## src/rtl/elevator_call_scheduler.sv

```systemverilog
// elevator_call_scheduler: collective-control call scheduler for one car.
// The scheduler latches cab and hall calls, which also drive the button lamps.
// It runs a SCAN sweep: the car keeps going one way while calls lie ahead, then reverses.
// It tells the car which way to move, where to stop and when to open the door.
// A call is cleared while the car serves its floor.
//
// Ports:
//   clk           rising-edge clock
//   reset         asynchronous, active-low reset
//   btn_in        cab floor buttons (level, OR-latched)
//   btn_up_out    hall up-call buttons (top floor bit ignored)
//   btn_down_out  hall down-call buttons (bottom floor bit ignored)
//   car_floor     current car floor
//   car_stopped   car halted and levelled at car_floor
//   door_done     one-cycle pulse: door cycle finished
//   dir           00 idle, 01 up, 10 down
//   stop_req      car must stop at car_floor
//   open_req      door open/hold request (high while serving)
//   target_floor  nearest pending floor in the current sweep direction
//   lamp_in, lamp_up, lamp_down  pending-call registers
module elevator_call_scheduler #(
  parameter int unsigned BUTTONS_WIDTH = 8,
  parameter int unsigned FLOOR_BITS    = 3
) (
  input  logic                     clk,
  input  logic                     reset,
  input  logic [BUTTONS_WIDTH-1:0] btn_in,
  input  logic [BUTTONS_WIDTH-1:0] btn_up_out,
  input  logic [BUTTONS_WIDTH-1:0] btn_down_out,
  input  logic [FLOOR_BITS-1:0]    car_floor,
  input  logic                     car_stopped,
  input  logic                     door_done,
  output logic [1:0]               dir,
  output logic                     stop_req,
  output logic                     open_req,
  output logic [FLOOR_BITS-1:0]    target_floor,
  output logic [BUTTONS_WIDTH-1:0] lamp_in,
  output logic [BUTTONS_WIDTH-1:0] lamp_up,
  output logic [BUTTONS_WIDTH-1:0] lamp_down
);

  typedef enum logic [1:0] {S_IDLE, S_UP, S_DOWN, S_SERVE} state_t;

  localparam logic [FLOOR_BITS-1:0]    TOP_FLOOR = FLOOR_BITS'(BUTTONS_WIDTH - 1);
  // There is no up call at the top floor and no down call at the bottom floor.
  localparam logic [BUTTONS_WIDTH-1:0] UP_MASK   = {1'b0, {(BUTTONS_WIDTH-1){1'b1}}};
  localparam logic [BUTTONS_WIDTH-1:0] DOWN_MASK = {{(BUTTONS_WIDTH-1){1'b1}}, 1'b0};

  state_t                  state, state_n;
  logic                    sweep_up, sweep_up_n;
  logic [BUTTONS_WIDTH-1:0] pend_in, pend_up, pend_down;
  logic [BUTTONS_WIDTH-1:0] pend_in_n, pend_up_n, pend_down_n;
  logic [BUTTONS_WIDTH-1:0] pend_all, above_mask, below_mask, here_hot;
  logic [BUTTONS_WIDTH-1:0] clr_in, clr_up, clr_down;
  logic                    above, below, here, in_f, up_f, down_f;
  logic                    stop_up, stop_down, up_found;
  logic [FLOOR_BITS-1:0]   up_tgt, down_tgt;
  logic [1:0]              dir_q, dir_n;
  logic                    stop_q, stop_n, open_q, open_n;
  logic [FLOOR_BITS-1:0]   tgt_q, tgt_n;

  // Floor-relative views of the pending calls.
  always_comb begin
    pend_all   = pend_in | pend_up | pend_down;
    above_mask = '0;
    below_mask = '0;
    here_hot   = '0;
    up_tgt     = car_floor;
    down_tgt   = car_floor;
    up_found   = 1'b0;
    for (int unsigned i = 0; i < BUTTONS_WIDTH; i++) begin
      above_mask[i] = FLOOR_BITS'(i) > car_floor;
      below_mask[i] = FLOOR_BITS'(i) < car_floor;
      here_hot[i]   = FLOOR_BITS'(i) == car_floor;
      // First hit scanning upward is the lowest call above the car.
      if (!up_found && pend_all[i] && above_mask[i]) begin
        up_tgt   = FLOOR_BITS'(i);
        up_found = 1'b1;
      end
      // Last hit scanning upward is the highest call below the car.
      if (pend_all[i] && below_mask[i]) down_tgt = FLOOR_BITS'(i);
    end
    above     = |(pend_all & above_mask);
    below     = |(pend_all & below_mask);
    here      = |(pend_all & here_hot);
    in_f      = |(pend_in & here_hot);
    up_f      = |(pend_up & here_hot);
    down_f    = |(pend_down & here_hot);
    // An opposite-direction hall call only stops the car at the end of its sweep.
    stop_up   = in_f | up_f | (down_f & !above);
    stop_down = in_f | down_f | (up_f & !below);
  end

  // Next state and registered-output values.
  always_comb begin
    state_n = state;
    clr_in  = '0;
    clr_up  = '0;
    clr_down = '0;
    unique case (state)
      S_IDLE: begin
        if (here && car_stopped) state_n = S_SERVE;
        else if (above)          state_n = S_UP;
        else if (below)          state_n = S_DOWN;
      end
      S_UP: begin
        if (car_stopped && stop_up) state_n = S_SERVE;
        else if (!above && !here)   state_n = below ? S_DOWN : S_IDLE;
      end
      S_DOWN: begin
        if (car_stopped && stop_down) state_n = S_SERVE;
        else if (!below && !here)     state_n = above ? S_UP : S_IDLE;
      end
      S_SERVE: begin
        clr_in = here_hot;
        if (sweep_up) begin
          clr_up   = here_hot;
          clr_down = above ? '0 : here_hot;
        end else begin
          clr_down = here_hot;
          clr_up   = below ? '0 : here_hot;
        end
        if (door_done) begin
          if (sweep_up) state_n = above ? S_UP : (below ? S_DOWN : S_IDLE);
          else          state_n = below ? S_DOWN : (above ? S_UP : S_IDLE);
        end
      end
      default: state_n = S_IDLE;
    endcase

    // Sweep memory follows whichever motion state is entered. Entering SERVE
    // from UP or DOWN therefore keeps the sweep that brought the car here.
    sweep_up_n = (state_n == S_UP) ? 1'b1 : ((state_n == S_DOWN) ? 1'b0 : sweep_up);

    // A clear takes priority over a press of the same bit in the same cycle.
    pend_in_n   = (pend_in   | btn_in)                   & ~clr_in;
    pend_up_n   = (pend_up   | (btn_up_out & UP_MASK))   & ~clr_up;
    pend_down_n = (pend_down | (btn_down_out & DOWN_MASK)) & ~clr_down;

    dir_n  = 2'b00;
    stop_n = 1'b0;
    open_n = 1'b0;
    tgt_n  = car_floor;
    unique case (state_n)
      S_UP: begin
        dir_n  = (car_floor != TOP_FLOOR) ? 2'b01 : 2'b00;
        stop_n = stop_up;
        tgt_n  = up_tgt;
      end
      S_DOWN: begin
        dir_n  = (car_floor != '0) ? 2'b10 : 2'b00;
        stop_n = stop_down;
        tgt_n  = down_tgt;
      end
      S_SERVE: begin
        stop_n = 1'b1;
        open_n = 1'b1;
      end
      default: ;
    endcase
  end

  always_ff @(posedge clk or negedge reset) begin
    if (!reset) begin
      state     <= S_IDLE;
      sweep_up  <= 1'b1;
      pend_in   <= '0;
      pend_up   <= '0;
      pend_down <= '0;
      dir_q     <= 2'b00;
      stop_q    <= 1'b0;
      open_q    <= 1'b0;
      tgt_q     <= '0;
    end else begin
      state     <= state_n;
      sweep_up  <= sweep_up_n;
      pend_in   <= pend_in_n;
      pend_up   <= pend_up_n;
      pend_down <= pend_down_n;
      dir_q     <= dir_n;
      stop_q    <= stop_n;
      open_q    <= open_n;
      tgt_q     <= tgt_n;
    end
  end

  assign dir          = dir_q;
  assign stop_req     = stop_q;
  assign open_req     = open_q;
  assign target_floor = tgt_q;
  assign lamp_in      = pend_in;
  assign lamp_up      = pend_up;
  assign lamp_down    = pend_down;

endmodule

```

## config.mk

```make
export PLATFORM = ihp-sg13g2
export DESIGN_NAME = elevator_call_scheduler
export DESIGN_NICKNAME = d
export VERILOG_FILES = /design/src/rtl/elevator_call_scheduler.sv
export SDC_FILE = /design/constraint.sdc
export NUM_CORES = 1
export LEC_CHECK = 0
export BUFFER_PORTS_ARGS = -buffer_cell sg13g2_buf_2
export CORE_ASPECT_RATIO = 1.1
export CORE_MARGIN = 35
export CORE_UTILIZATION = 50
export CTS_BUF_LIST = sg13g2_buf_4
export DETAILED_ROUTE_END_ITERATION = 6
export MAX_ROUTING_LAYER = Metal4
export PLACE_DENSITY_LB_ADDON = 0.25
export SETUP_SLACK_MARGIN = 0.4
export SKIP_CTS_REPAIR_TIMING = 1
export SYNTH_ARGS = -nofsm -noshare
export SYNTH_HDL_FRONTEND = slang
export SYNTH_SLANG_ARGS = --single-unit
```

## constraint.sdc

```tcl
create_clock -name clk -period 1.77 [get_ports clk]
set_input_delay 0.2655 -clock clk [delete_from_list [all_inputs] [get_ports clk]]
set_output_delay 0.2655 -clock clk [all_outputs]
set_load 0.03 [all_outputs]
```

# Yosys cells after proc, flatten, opt, wreduce, memory -nomap -nowiden

Cells that the tools add are included.

Equal/unequal tests: 14
Reduce and logical (&&, ||, !) cells: 44
Multiplexer cells: 49
Bitwise gates (word level): 23
$lt $le $gt $ge: 14

Operators with widths:

| operator                                                  | number |
|---|---|
| bitwise AND 8 bit                                         | 8 |
| 2-to-1 mux 8 bit                                          | 7 |
| OR reduction 8 bit                                        | 6 |
| 2-to-1 mux 3 bit                                          | 14 |
| OR 8 bit                                                  | 4 |
| 2-to-1 mux 2 bit                                          | 13 |
| logical AND 1 bit                                         | 25 |
| NOT 8 bit                                                 | 3 |
| equality test 3 bit, first input constant                 | 4 |
| > comparator 3 bit, first input constant                  | 4 |
| 2-to-1 mux 1 bit                                          | 11 |
| logical NOT 1 bit                                         | 9 |
| less-than comparator 3 bit, first input constant          | 3 |
| bitwise AND 8 x 7 -> 8 bit                                | 1 |
| equality test 2 bit, second input constant                | 4 |
| OR 8 x 7 -> 8 bit                                         | 1 |
| case mux 2 bit (4 select lines)                           | 1 |
| equality test 2 x 3 -> 1 bit, first input constant        | 2 |
| > comparator 2 x 3 -> 1 bit, first input constant         | 2 |
| less-than comparator 1 x 3 -> 1 bit, first input constant | 2 |
| less-than comparator 2 x 3 -> 1 bit, first input constant | 2 |
| case mux 3 bit (2 select lines)                           | 1 |
| equality test 2 x 1 -> 1 bit, second input constant       | 2 |
| OR 1 bit                                                  | 4 |
| 10 further kinds                                          | 11 |

Flip-flop bits (word level): 34
Word-level logic and storage cells: 153
Bits of input ports: 31

# Depth between registers and ports, before layout

Gate-level depths: netlist of run 1.

Depth after elaboration: 29
Depth in mapped cells: 13
Gate-level depth less buffers: 10

# Worst setup path before layout of run 1

Ideal clock, no wire load.

Path kind: input to register
From: input car_floor[1]
To: register tgt_q[0] (netlist: target_floor[0])
Stages: 13
Library setup time: 0.135 ns
Data arrival time: 1.530 ns
Buffers on the path: 3
Slack: 0.104 ns
Cells stage by stage: buf_8 buf_8 and2_1 mux4_1 a221oi_1 and3_1 o21ai_1 a221oi_1 a21o_1 buf_8 inv_4 nor4_1 a221oi_1

RTL lines:

| element                                                             | RTL line | source |
|---|---|---|
| start: declaration                                                  | 30       | `input logic [FLOOR_BITS-1:0] car_floor,` |
| less-than comparator 1 x 3 -> 1 bit, or another cell as far along   | 73       | `below_mask[i] = FLOOR_BITS'(i) < car_floor;` |
| bitwise AND 8 x 7 -> 8 bit or bitwise AND 8 bit (tied branches)     | 84, 83   |  |
| OR reduction 8 bit, on equally long branches                        | 84, 83   |  |
| logical NOT 1 bit, on equally long branches                         | -        |  |
| bitwise AND 1 bit, on equally long branches                         | 91, 90   |  |
| OR 1 bit, on equally long branches                                  | 91, 90   |  |
| logical AND 1 bit, on equally long branches                         | 111, 107 |  |
| 2-to-1 mux 2 bit, on equally long branches                          | 111, 107 |  |
| case mux 2 bit (4 select lines) (*)                                 | 100      | `unique case (state)` |
| net state_n[1]                                                      | 49       | `state_t state, state_n;` |
| equality test 2 bit or equality test 2 x 1 -> 1 bit (tied branches) | 144      | `unique case (state_n)` |
| case mux 3 bit (2 select lines) (*)                                 | 144      |  |
| net tgt_n[0]                                                        | 60       | `logic [FLOOR_BITS-1:0] tgt_q, tgt_n;` |
| end signal: assignment                                              | 183      | `tgt_q <= tgt_n;` |
| end: declaration                                                    | 60       |  |

Mark *: on every way through the listed nets, which the timed path passes. The rest lies on a longest branch.
A chain may end at the register's enable or synchronous reset.

# Worst setup path after layout of run 1

From: register pend_down[5] (netlist: lamp_down[5])
To: register tgt_q[1] (netlist: target_floor[1])

Word-level cells in the longest chain between the ends: 13

RTL lines:

| element                                                           | RTL line | source |
|---|---|---|
| start: declaration                                                | 51       | `logic [BUTTONS_WIDTH-1:0] pend_in, pend_up, pend_down;` |
| start signal: assignment                                          | 179      | `pend_down <= pend_down_n;` |
| parallel branches: the longest is 12 deep, another holds OR 8 bit | -        |  |
| case mux 3 bit (2 select lines) (*)                               | 144      |  |
| net tgt_n[1]                                                      | 60       |  |

Mark *: on every way through the listed nets, which the timed path passes.

==> results of run 1 <==
placed cells by master (no fill, tap or decap):
| cell type | Yosys | final |
|---|---|---|
| buf_1 | 3 | 82 |
| buf_2 | 5 | 71 |
| nor2_1 | 56 | 55 |
| o21ai_1 | 26 | 26 |
| dfrbpq_1 | 34 | 25 |
| inv_1 | 9 | 16 |
| nand2_1 | 18 | 15 |
| a21oi_1 | 20 | 13 |
| a22oi_1 | 11 | 11 |
| and2_1 | 9 | 9 |
| buf_4 | 3 | 9 |
| dfrbpq_2 | 0 | 9 |
| nor3_2 | 5 | 8 |
| a21oi_2 | 1 | 8 |
| or3_1 | 7 | 7 |
| or2_1 | 7 | 7 |
| nand2b_1 | 7 | 6 |
| a221oi_1 | 6 | 6 |
| nand3_1 | 6 | 6 |
| nor3_1 | 8 | 5 |
| nand2_2 | 1 | 4 |
| mux2_1 | 4 | 4 |
| mux4_1 | 4 | 4 |
| buf_8 | 4 | 4 |
| nor2b_1 | 3 | 3 |
| a21o_1 | 3 | 2 |
| nand4_1 | 2 | 2 |
| and3_1 | 2 | 2 |
| nand3b_1 | 2 | 2 |
| nor4_1 | 3 | 2 |
| and2_2 | 1 | 1 |
| a21o_2 | 0 | 1 |
| inv_8 | 0 | 1 |
| inv_4 | 1 | 1 |
| xnor2_1 | 1 | 1 |
| nor2_2 | 0 | 1 |
| nor4_2 | 0 | 1 |
| nand2b_2 | 0 | 1 |
worst min-delay path: cells and delay by family:
family,cells,cell delay [ns]
simple gates,1,0.05
compound gates,1,0.03
buf+inv,1,0.06
how the worst max path moves through the flow:
stage	start	to	slack [ns]	cells after the start
5_1_grt	lamp_up[5]$_DFF_PN0_	target_floor[1]$_DFF_PN0_	-0.13	10
3_5_place_dp	car_floor[1]	target_floor[1]$_DFF_PN0_	-0.14	12
6_report	lamp_down[5]$_DFF_PN0_	target_floor[1]$_DFF_PN0_	-0.008	10
3_3_place_gp	car_floor[1]	sweep_up$_DFFE_PN1P_	-0.09	11
2_1_floorplan	car_floor[1]	target_floor[0]$_DFF_PN0_	0.11	11
4_1_cts	lamp_in[5]$_DFF_PN0_	target_floor[1]$_DFF_PN0_	-0.004	9
logic make-up after synthesis:
logic type,Yosys count,share of synthesized area [%]
AND/OR/NAND/NOR,137,29.6
flip-flops,34,41.1
AO/OA/AOI/OAI,67,16.7
multiplexers,8,5.55
XOR/XNOR,1,0.358
buffers and inverters,26,6.72
layer usage:
metal | vias up | GRT usage, % | routed length (um) | share of wire (%)
Metal5 | - | - | 0 | 0
Metal4 | 0 | 0.141 | 615 | 5.6
Metal3 | 90 | 8.17 | 4480 | 41
Metal2 | 1106 | 14.6 | 5800 | 53
Metal1 | 1295 | - | - | -
cell type report:
cell class / count / area [um^2]
Fill cell: 390 / 2280
Multi-Input combinational cell: 213 / 2210
Sequential cell: 34 / 1680
Timing Repair Buffer: 157 / 1330
Clock buffer: 9 / 131
Inverter: 11 / 78.0
Clock inverter: 7 / 38.1
sequential cells by signal, indices dropped and copies added (netlist names):
register / cells
target_floor: 3
lamp_in: 8
lamp_down: 8
state: 2
sweep_up: 1
open_req: 1
lamp_up: 8
stop_req: 1
dir: 2
report_power, final:
| group | switching [mW] | internal, mW |
|---|---|---|
| sequential | 0.0834 | 1.21 |
| clock | 0.190 | 0.198 |
| combinational | 0.526 | 0.365 |
| total | 0.799 | 1.78 |
through the flow:
| stage | power (mW) | util, % | setup TNS [ns] |
|---|---|---|---|
| after global placement | 2.09 | 64.7 | -0.366 |
| final | 2.58 | 70.6 | -0.00760 |
| after global routing | 2.71 | 70.6 | -0.490 |
| after CTS | 2.50 | 66.9 | -0.00446 |
| after floorplan | 1.78 | - | 0 |
| after detailed placement | 2.11 | 64.7 | -0.648 |
==> key figures, run 1 <==
Clock network
  – Clk pin slew, worst setup/hold paths: roughly 0.04 ns
  – Root buffer cell: buf_4
  – CTS Buffer Depth: 2
  – H-Tree Depth: 3
  – Worst-Skew Late Latency: roughly 0.23 ns
  – Num Clock Sinks: 34
  – CTS tree: built
  – CTS buffer count: 9

Yosys
  – Count leader, synth: nor2_1
  – Post-Syn Area: around 0.004 mm^2
  – Ranking of synthesized cells by area: dfrbpq_1 (41%), nor2_1 (10%), o21ai_1 (5.8%), a21oi_1 (4.5%), mux4_1 (3.8%)
  – Seq/Total Area, Yosys: between 40 and 50%
  – Syn. warnings: 1
  – Syn avg cell area: roughly 15 um^2
  – Post-synth top area share: ~41%
  – Post-synthesis cell type count: 33
  – Synth cell count leaders: nor2_1 (56), dfrbpq_1 (34), o21ai_1 (26), a21oi_1 (20), nand2_1 (18)
  – Post-synth top flop: dfrbpq_1
  – Yosys top cell by area: dfrbpq_1
  – Syn nets: 304
  – FF+latch count, synth: 34
  – Mapped Cells: 273

STA
  – Slew HR: 88.2%
  – Period minus WS final: approximately 1.8 ns
  – Max-fanout violation count: 0
  – Fin crit share: 100%
  – Max Fclk: about 560 MHz
  – Final Max Slew Viols: 0
  – Final Hold Violating Endpoints: 0
  – RSZ-0062 raised after global routing: true
  – Hold slack: between 0.2 and 0.25 ns
  – Worst Skew: roughly 0.0028 ns
  – Final worst slack: -0.00760 ns
  – Final number of setup-violating endpoints: 1
  – Slew @ Worst Pin: roughly 0.3 ns

Placed design
  – Dpl hpwl: 8830 um
  – Placed cell areas: between 0.005 and 0.006 mm^2
  – Pre-CTS WS: -0.144 ns
  – # placed instances: just under 400
  – Placer Congestion: approximately 0.65
  – # port buffers: 59

Run status
  – Status: finished with violations
  – Failing checks: negative setup slack

GRT
  – Global-route wire length before repair: roughly 16000 um
  – Gr usage total: approximately 7.7%
  – Largest net degree at the start of global routing: 9
  – Initial antenna violation count: 0
  – Number of global-route vias before repair: about 2400
  – GR Overflow Total: 0

Cells and area
  – Nets: between 400 and 500
  – Area grow syn2layout: 35.0%
  – Layout cell share with drive strength beyond 1: 27.8%
  – Post-route cell area: approximately 0.0055 mm^2
  – Antenna cells: 0
  – Layout Cells excl Fill: about 430

Floorplan
  – Die H: ~160 um
  – Io pins: 62
  – Well-tap cell count: 0
  – Die area: 0.0256 mm^2
  – Row count: 24
  – Die width: about 160 um
  – Core region area: a little under 0.008 mm^2
  – Starting density of the core: between 50% and 60%

Min path
  – Min-delay worst type: in -> reg
  – Hold Crit Endpoint: lamp_down[3]$_DFF_PN0_
  – Hold depth: 3
  – HP Start: btn_down_out[3]

Detailed routing
  – DR vias: between 2000 and 2500
  – First-pass iteration count of the detailed router: 4
  – WL/cell: around 25 um
  – Vias per cell: slightly below 6
  – Initial DRC count: 170
  – Final WL: roughly 11000 um
  – DRC viols: 0
  – Post-route ant nets: 0

Critical path
  – CP Cell Sequence: nor3_2 > o21ai_1 > a22oi_1 > nand2_2 > buf_2 > a221oi_1 > o21ai_1 > a21oi_2 > xnor2_1 > a221oi_1
  – CP Data Arrival Time: 1.86 ns
  – Worst R2R End: target_floor[1]$_DFF_PN0_
  – R2R cell count: 10
  – Buf+Inv Stages, Crit Path: 1
  – Reg2reg start: lamp_down[5]$_DFF_PN0_
  – Critical path's slowest cell: dfrbpq_2
  – Data required, critical path: about 1.9 ns
  – CP delay by family, top: compound AO/OA/AOI/OAI gates
  – Setup Crit Path Kind: reg -> reg
  – Critical path's largest stage delay: 0.21 ns
  – CP max FO: 5
  – Setup crit end kind: flop
  – Reg2Reg Setup Slack: -0.008 ns
  – Setup crit start kind: flop

Pwr
  – Pwr/cell area: between 400 and 500 mW/mm^2
  – Maximum vdd drop: 3.73 mV
  – Pleak: 175 nW

Run
  – Max-cap viol count: 0
Power figures use the tool's default switching activity.
==> run 2, diff against run 1 <==
==> constraint.sdc (replaced) <==
create_clock -name clk -period 1.6 [get_ports clk]
set_input_delay 0.24 -clock clk [delete_from_list [all_inputs] [get_ports clk]]
set_output_delay 0.24 -clock clk [all_outputs]
set_load 0.03 [all_outputs]
==> run 2 against run 1 <==
Against the previous run: global-route usage is 0.41 points higher; fmax up 4.4%; die area did not move; the flow still finishes with violations (negative setup slack); sequential share of layout area down 1.7 points; register-to-register slack got worse by 0.09 ns; design area is 6.8% higher.
==> key figures, run 2 (synthesis gave the netlist of run 1 again) <==
Cells and area
  – Leading cell type in the layout, fill and taps excluded: buf_1
  – Nets: 493
  – Commonest non-fill, non-tap cells in the layout: buf_1 (111), buf_2 (75), nor2_1 (55)
  – Post-route cell area: approximately 0.006 mm^2
  – Layout cell share with drive strength beyond 1: between 30% and 40%
  – Antenna cells: 0
  – Area grow syn2layout: 44.2%

Pwr
  – Design Power: slightly below 3 mW
  – Pleak: between 150 and 200 nW
  – Internal power: between 2 and 2.5 mW
  – Combinational Power Share: a little under two fifths
  – Clock network power share: ~14%
  – Seq pwr share: approximately half
  – Switching Power: ~0.9 mW
  – Maximum vdd drop: about 5.5 mV
  – Sw Share: a little under a third
  – Pwr/cell area: about 500 mW/mm^2

Clock network
  – Root buffer cell: buf_4
  – H-Tree Depth: 3
  – Num Clock Sinks: 34
  – CTS buffer count: 9
  – Clk pin slew, worst setup/hold paths: approximately 0.04 ns
  – Worst-Skew Late Latency: 0.23 ns
  – CTS tree: built
  – CTS Buffer Depth: 2

STA
  – Final worst slack: -0.102 ns
  – Fin crit share: 106%
  – Final Hold Violating Endpoints: 0
  – Worst Skew: between 0.006 and 0.007 ns
  – Final number of setup-violating endpoints: 7
  – Slew @ Worst Pin: between 0.2 and 0.3 ns
  – Max Fclk: 588 MHz
  – Slew HR: roughly nine tenths
  – Period minus WS final: ~1.7 ns
  – RSZ-0062 raised after global routing: true
  – Final Max Slew Viols: 0
  – Max-fanout violation count: 0

Placed design
  – Placer Congestion: 0.649
  – Dpl hpwl: between 9000 and 10000 um
  – Placed cell areas: between 0.005 and 0.006 mm^2
  – # port buffers: 59

Critical path
  – Crit path depth: 10
  – Buf+Inv Stages, Crit Path: 1
  – CP delay by family, top: compound AO/OA/AOI/OAI gates
  – Setup crit end kind: flop
  – R2R cell count: 10
  – Setup Crit Path Kind: reg -> reg
  – Setup crit start: lamp_in[4]$_DFF_PN0_
  – Data required, critical path: roughly 1.7 ns
  – CP max FO: 4
  – Setup crit start kind: flop
  – Reg2reg start: lamp_in[4]$_DFF_PN0_
  – CP Data Arrival Time: between 1.5 and 2 ns
  – Critical path's slowest cell: dfrbpq_2
  – CP Cell Sequence: or3_1 > o21ai_1 > a21oi_1 > or3_1 > buf_2 > and2_1 > o21ai_1 > a21oi_2 > xnor2_1 > a221oi_1
  – Critical path's largest stage delay: 0.20 ns

GRT
  – Initial antenna violation count: 0
  – Global-route wire length before repair: between 15000 and 20000 um
  – Gr usage total: between 8 and 9%
  – Number of global-route vias before repair: 2497
  – GR Overflow Total: 0
  – Largest net degree at the start of global routing: 9

Floorplan
  – Row count: 24
  – Die area: between 0.02 and 0.03 mm^2
  – Die width: 156 um
  – Starting density of the core: 52.3%
  – Die H: ~160 um
  – Well-tap cell count: 0
  – Core region area: 0.00775 mm^2
  – Io pins: 62

Run status
  – Failing checks: negative setup slack
  – Status: finished with violations

Detailed routing
  – Final WL: ~11000 um
  – WL/cell: about 24 um
  – Initial DRC count: slightly below 200
  – Vias per cell: between 5 and 6
  – First-pass iteration count of the detailed router: 4
  – DRC viols: 0
  – DR vias: roughly 2700
  – Post-route ant nets: 0

Min path
  – Min-delay worst type: in -> reg
  – Hold depth: 3
  – HP Start: btn_down_out[2]

Run
  – Max-cap viol count: 0
## run 2: changes by cell type in the layout (fill, tap and decap cells not counted), sizes merged
cell  change
buf      +36
## run 2: final timing paths
kind / endpoint / slack [ns]
min in group asynchronous: lamp_up[1]$_DFF_PN0_ / 0.27
max in group asynchronous: lamp_up[4]$_DFF_PN0_ / 0.94
max: target_floor[1]$_DFF_PN0_ / -0.10
min: lamp_down[2]$_DFF_PN0_ / 0.18
min reg2reg: lamp_in[6]$_DFF_PN0_ / 0.34
max reg2reg: target_floor[1]$_DFF_PN0_ / -0.10
## run 2: routing by layer
metal	vias to the layer above	track usage (%)	wire length, um
Metal4	0	0	608
Metal2	1220	16.0	6250
Metal1	1374	-	-
Metal5	-	-	0
Metal3	111	8.24	4560
## run 2: stage by stage
stage / worst slack, ns / hold slack [ns] / cells / TNS, ns / util (%)
after global routing: -0.196 / 0.158 / 467 / -1.12 / 75.4
after global placement: -0.169 / 0.319 / 437 / -1.24 / 69.4
final: -0.102 / 0.179 / 467 / -0.366 / 75.4
after detailed placement: -0.274 / 0.333 / 437 / -1.66 / 69.4
after CTS: -0.106 / 0.166 / 453 / -0.435 / 71.5
after floorplan: -0.0301 / 0.319 / 273 / -0.0602 / -
## run 2: power by group through the flow
| stage | registers (mW) | clock network (mW) | logic [mW] |
|---|---|---|---|
| floorplan | 1.57 | 0 | 0.407 |
| CTS | 1.42 | 0.435 | 0.969 |
| global placement | 1.42 | 0 | 0.939 |
| global route | 1.43 | 0.475 | 1.17 |
| finish | 1.42 | 0.424 | 1.09 |
| detailed placement | 1.43 | 0 | 0.965 |
## run 2: final cells by class
cell class / count / area (um^2)
fill: 361 / 1910
sequential: 34 / 1690
clock inverter: 7 / 38.1
multi-input combinational: 213 / 2260
timing repair buffer: 193 / 1650
clock buffer: 9 / 131
inverter: 11 / 70.8
## run 2: worst reg2reg max path: stages (launching register included)
cell and delay [ns]:
dfrbpq_2 0.20, or3_1 0.20, o21ai_1 0.14, a21oi_1 0.11, or3_1 0.20, buf_2 0.10, and2_1 0.07, o21ai_1 0.12
a21oi_2 0.09, xnor2_1 0.16, a221oi_1 0.17
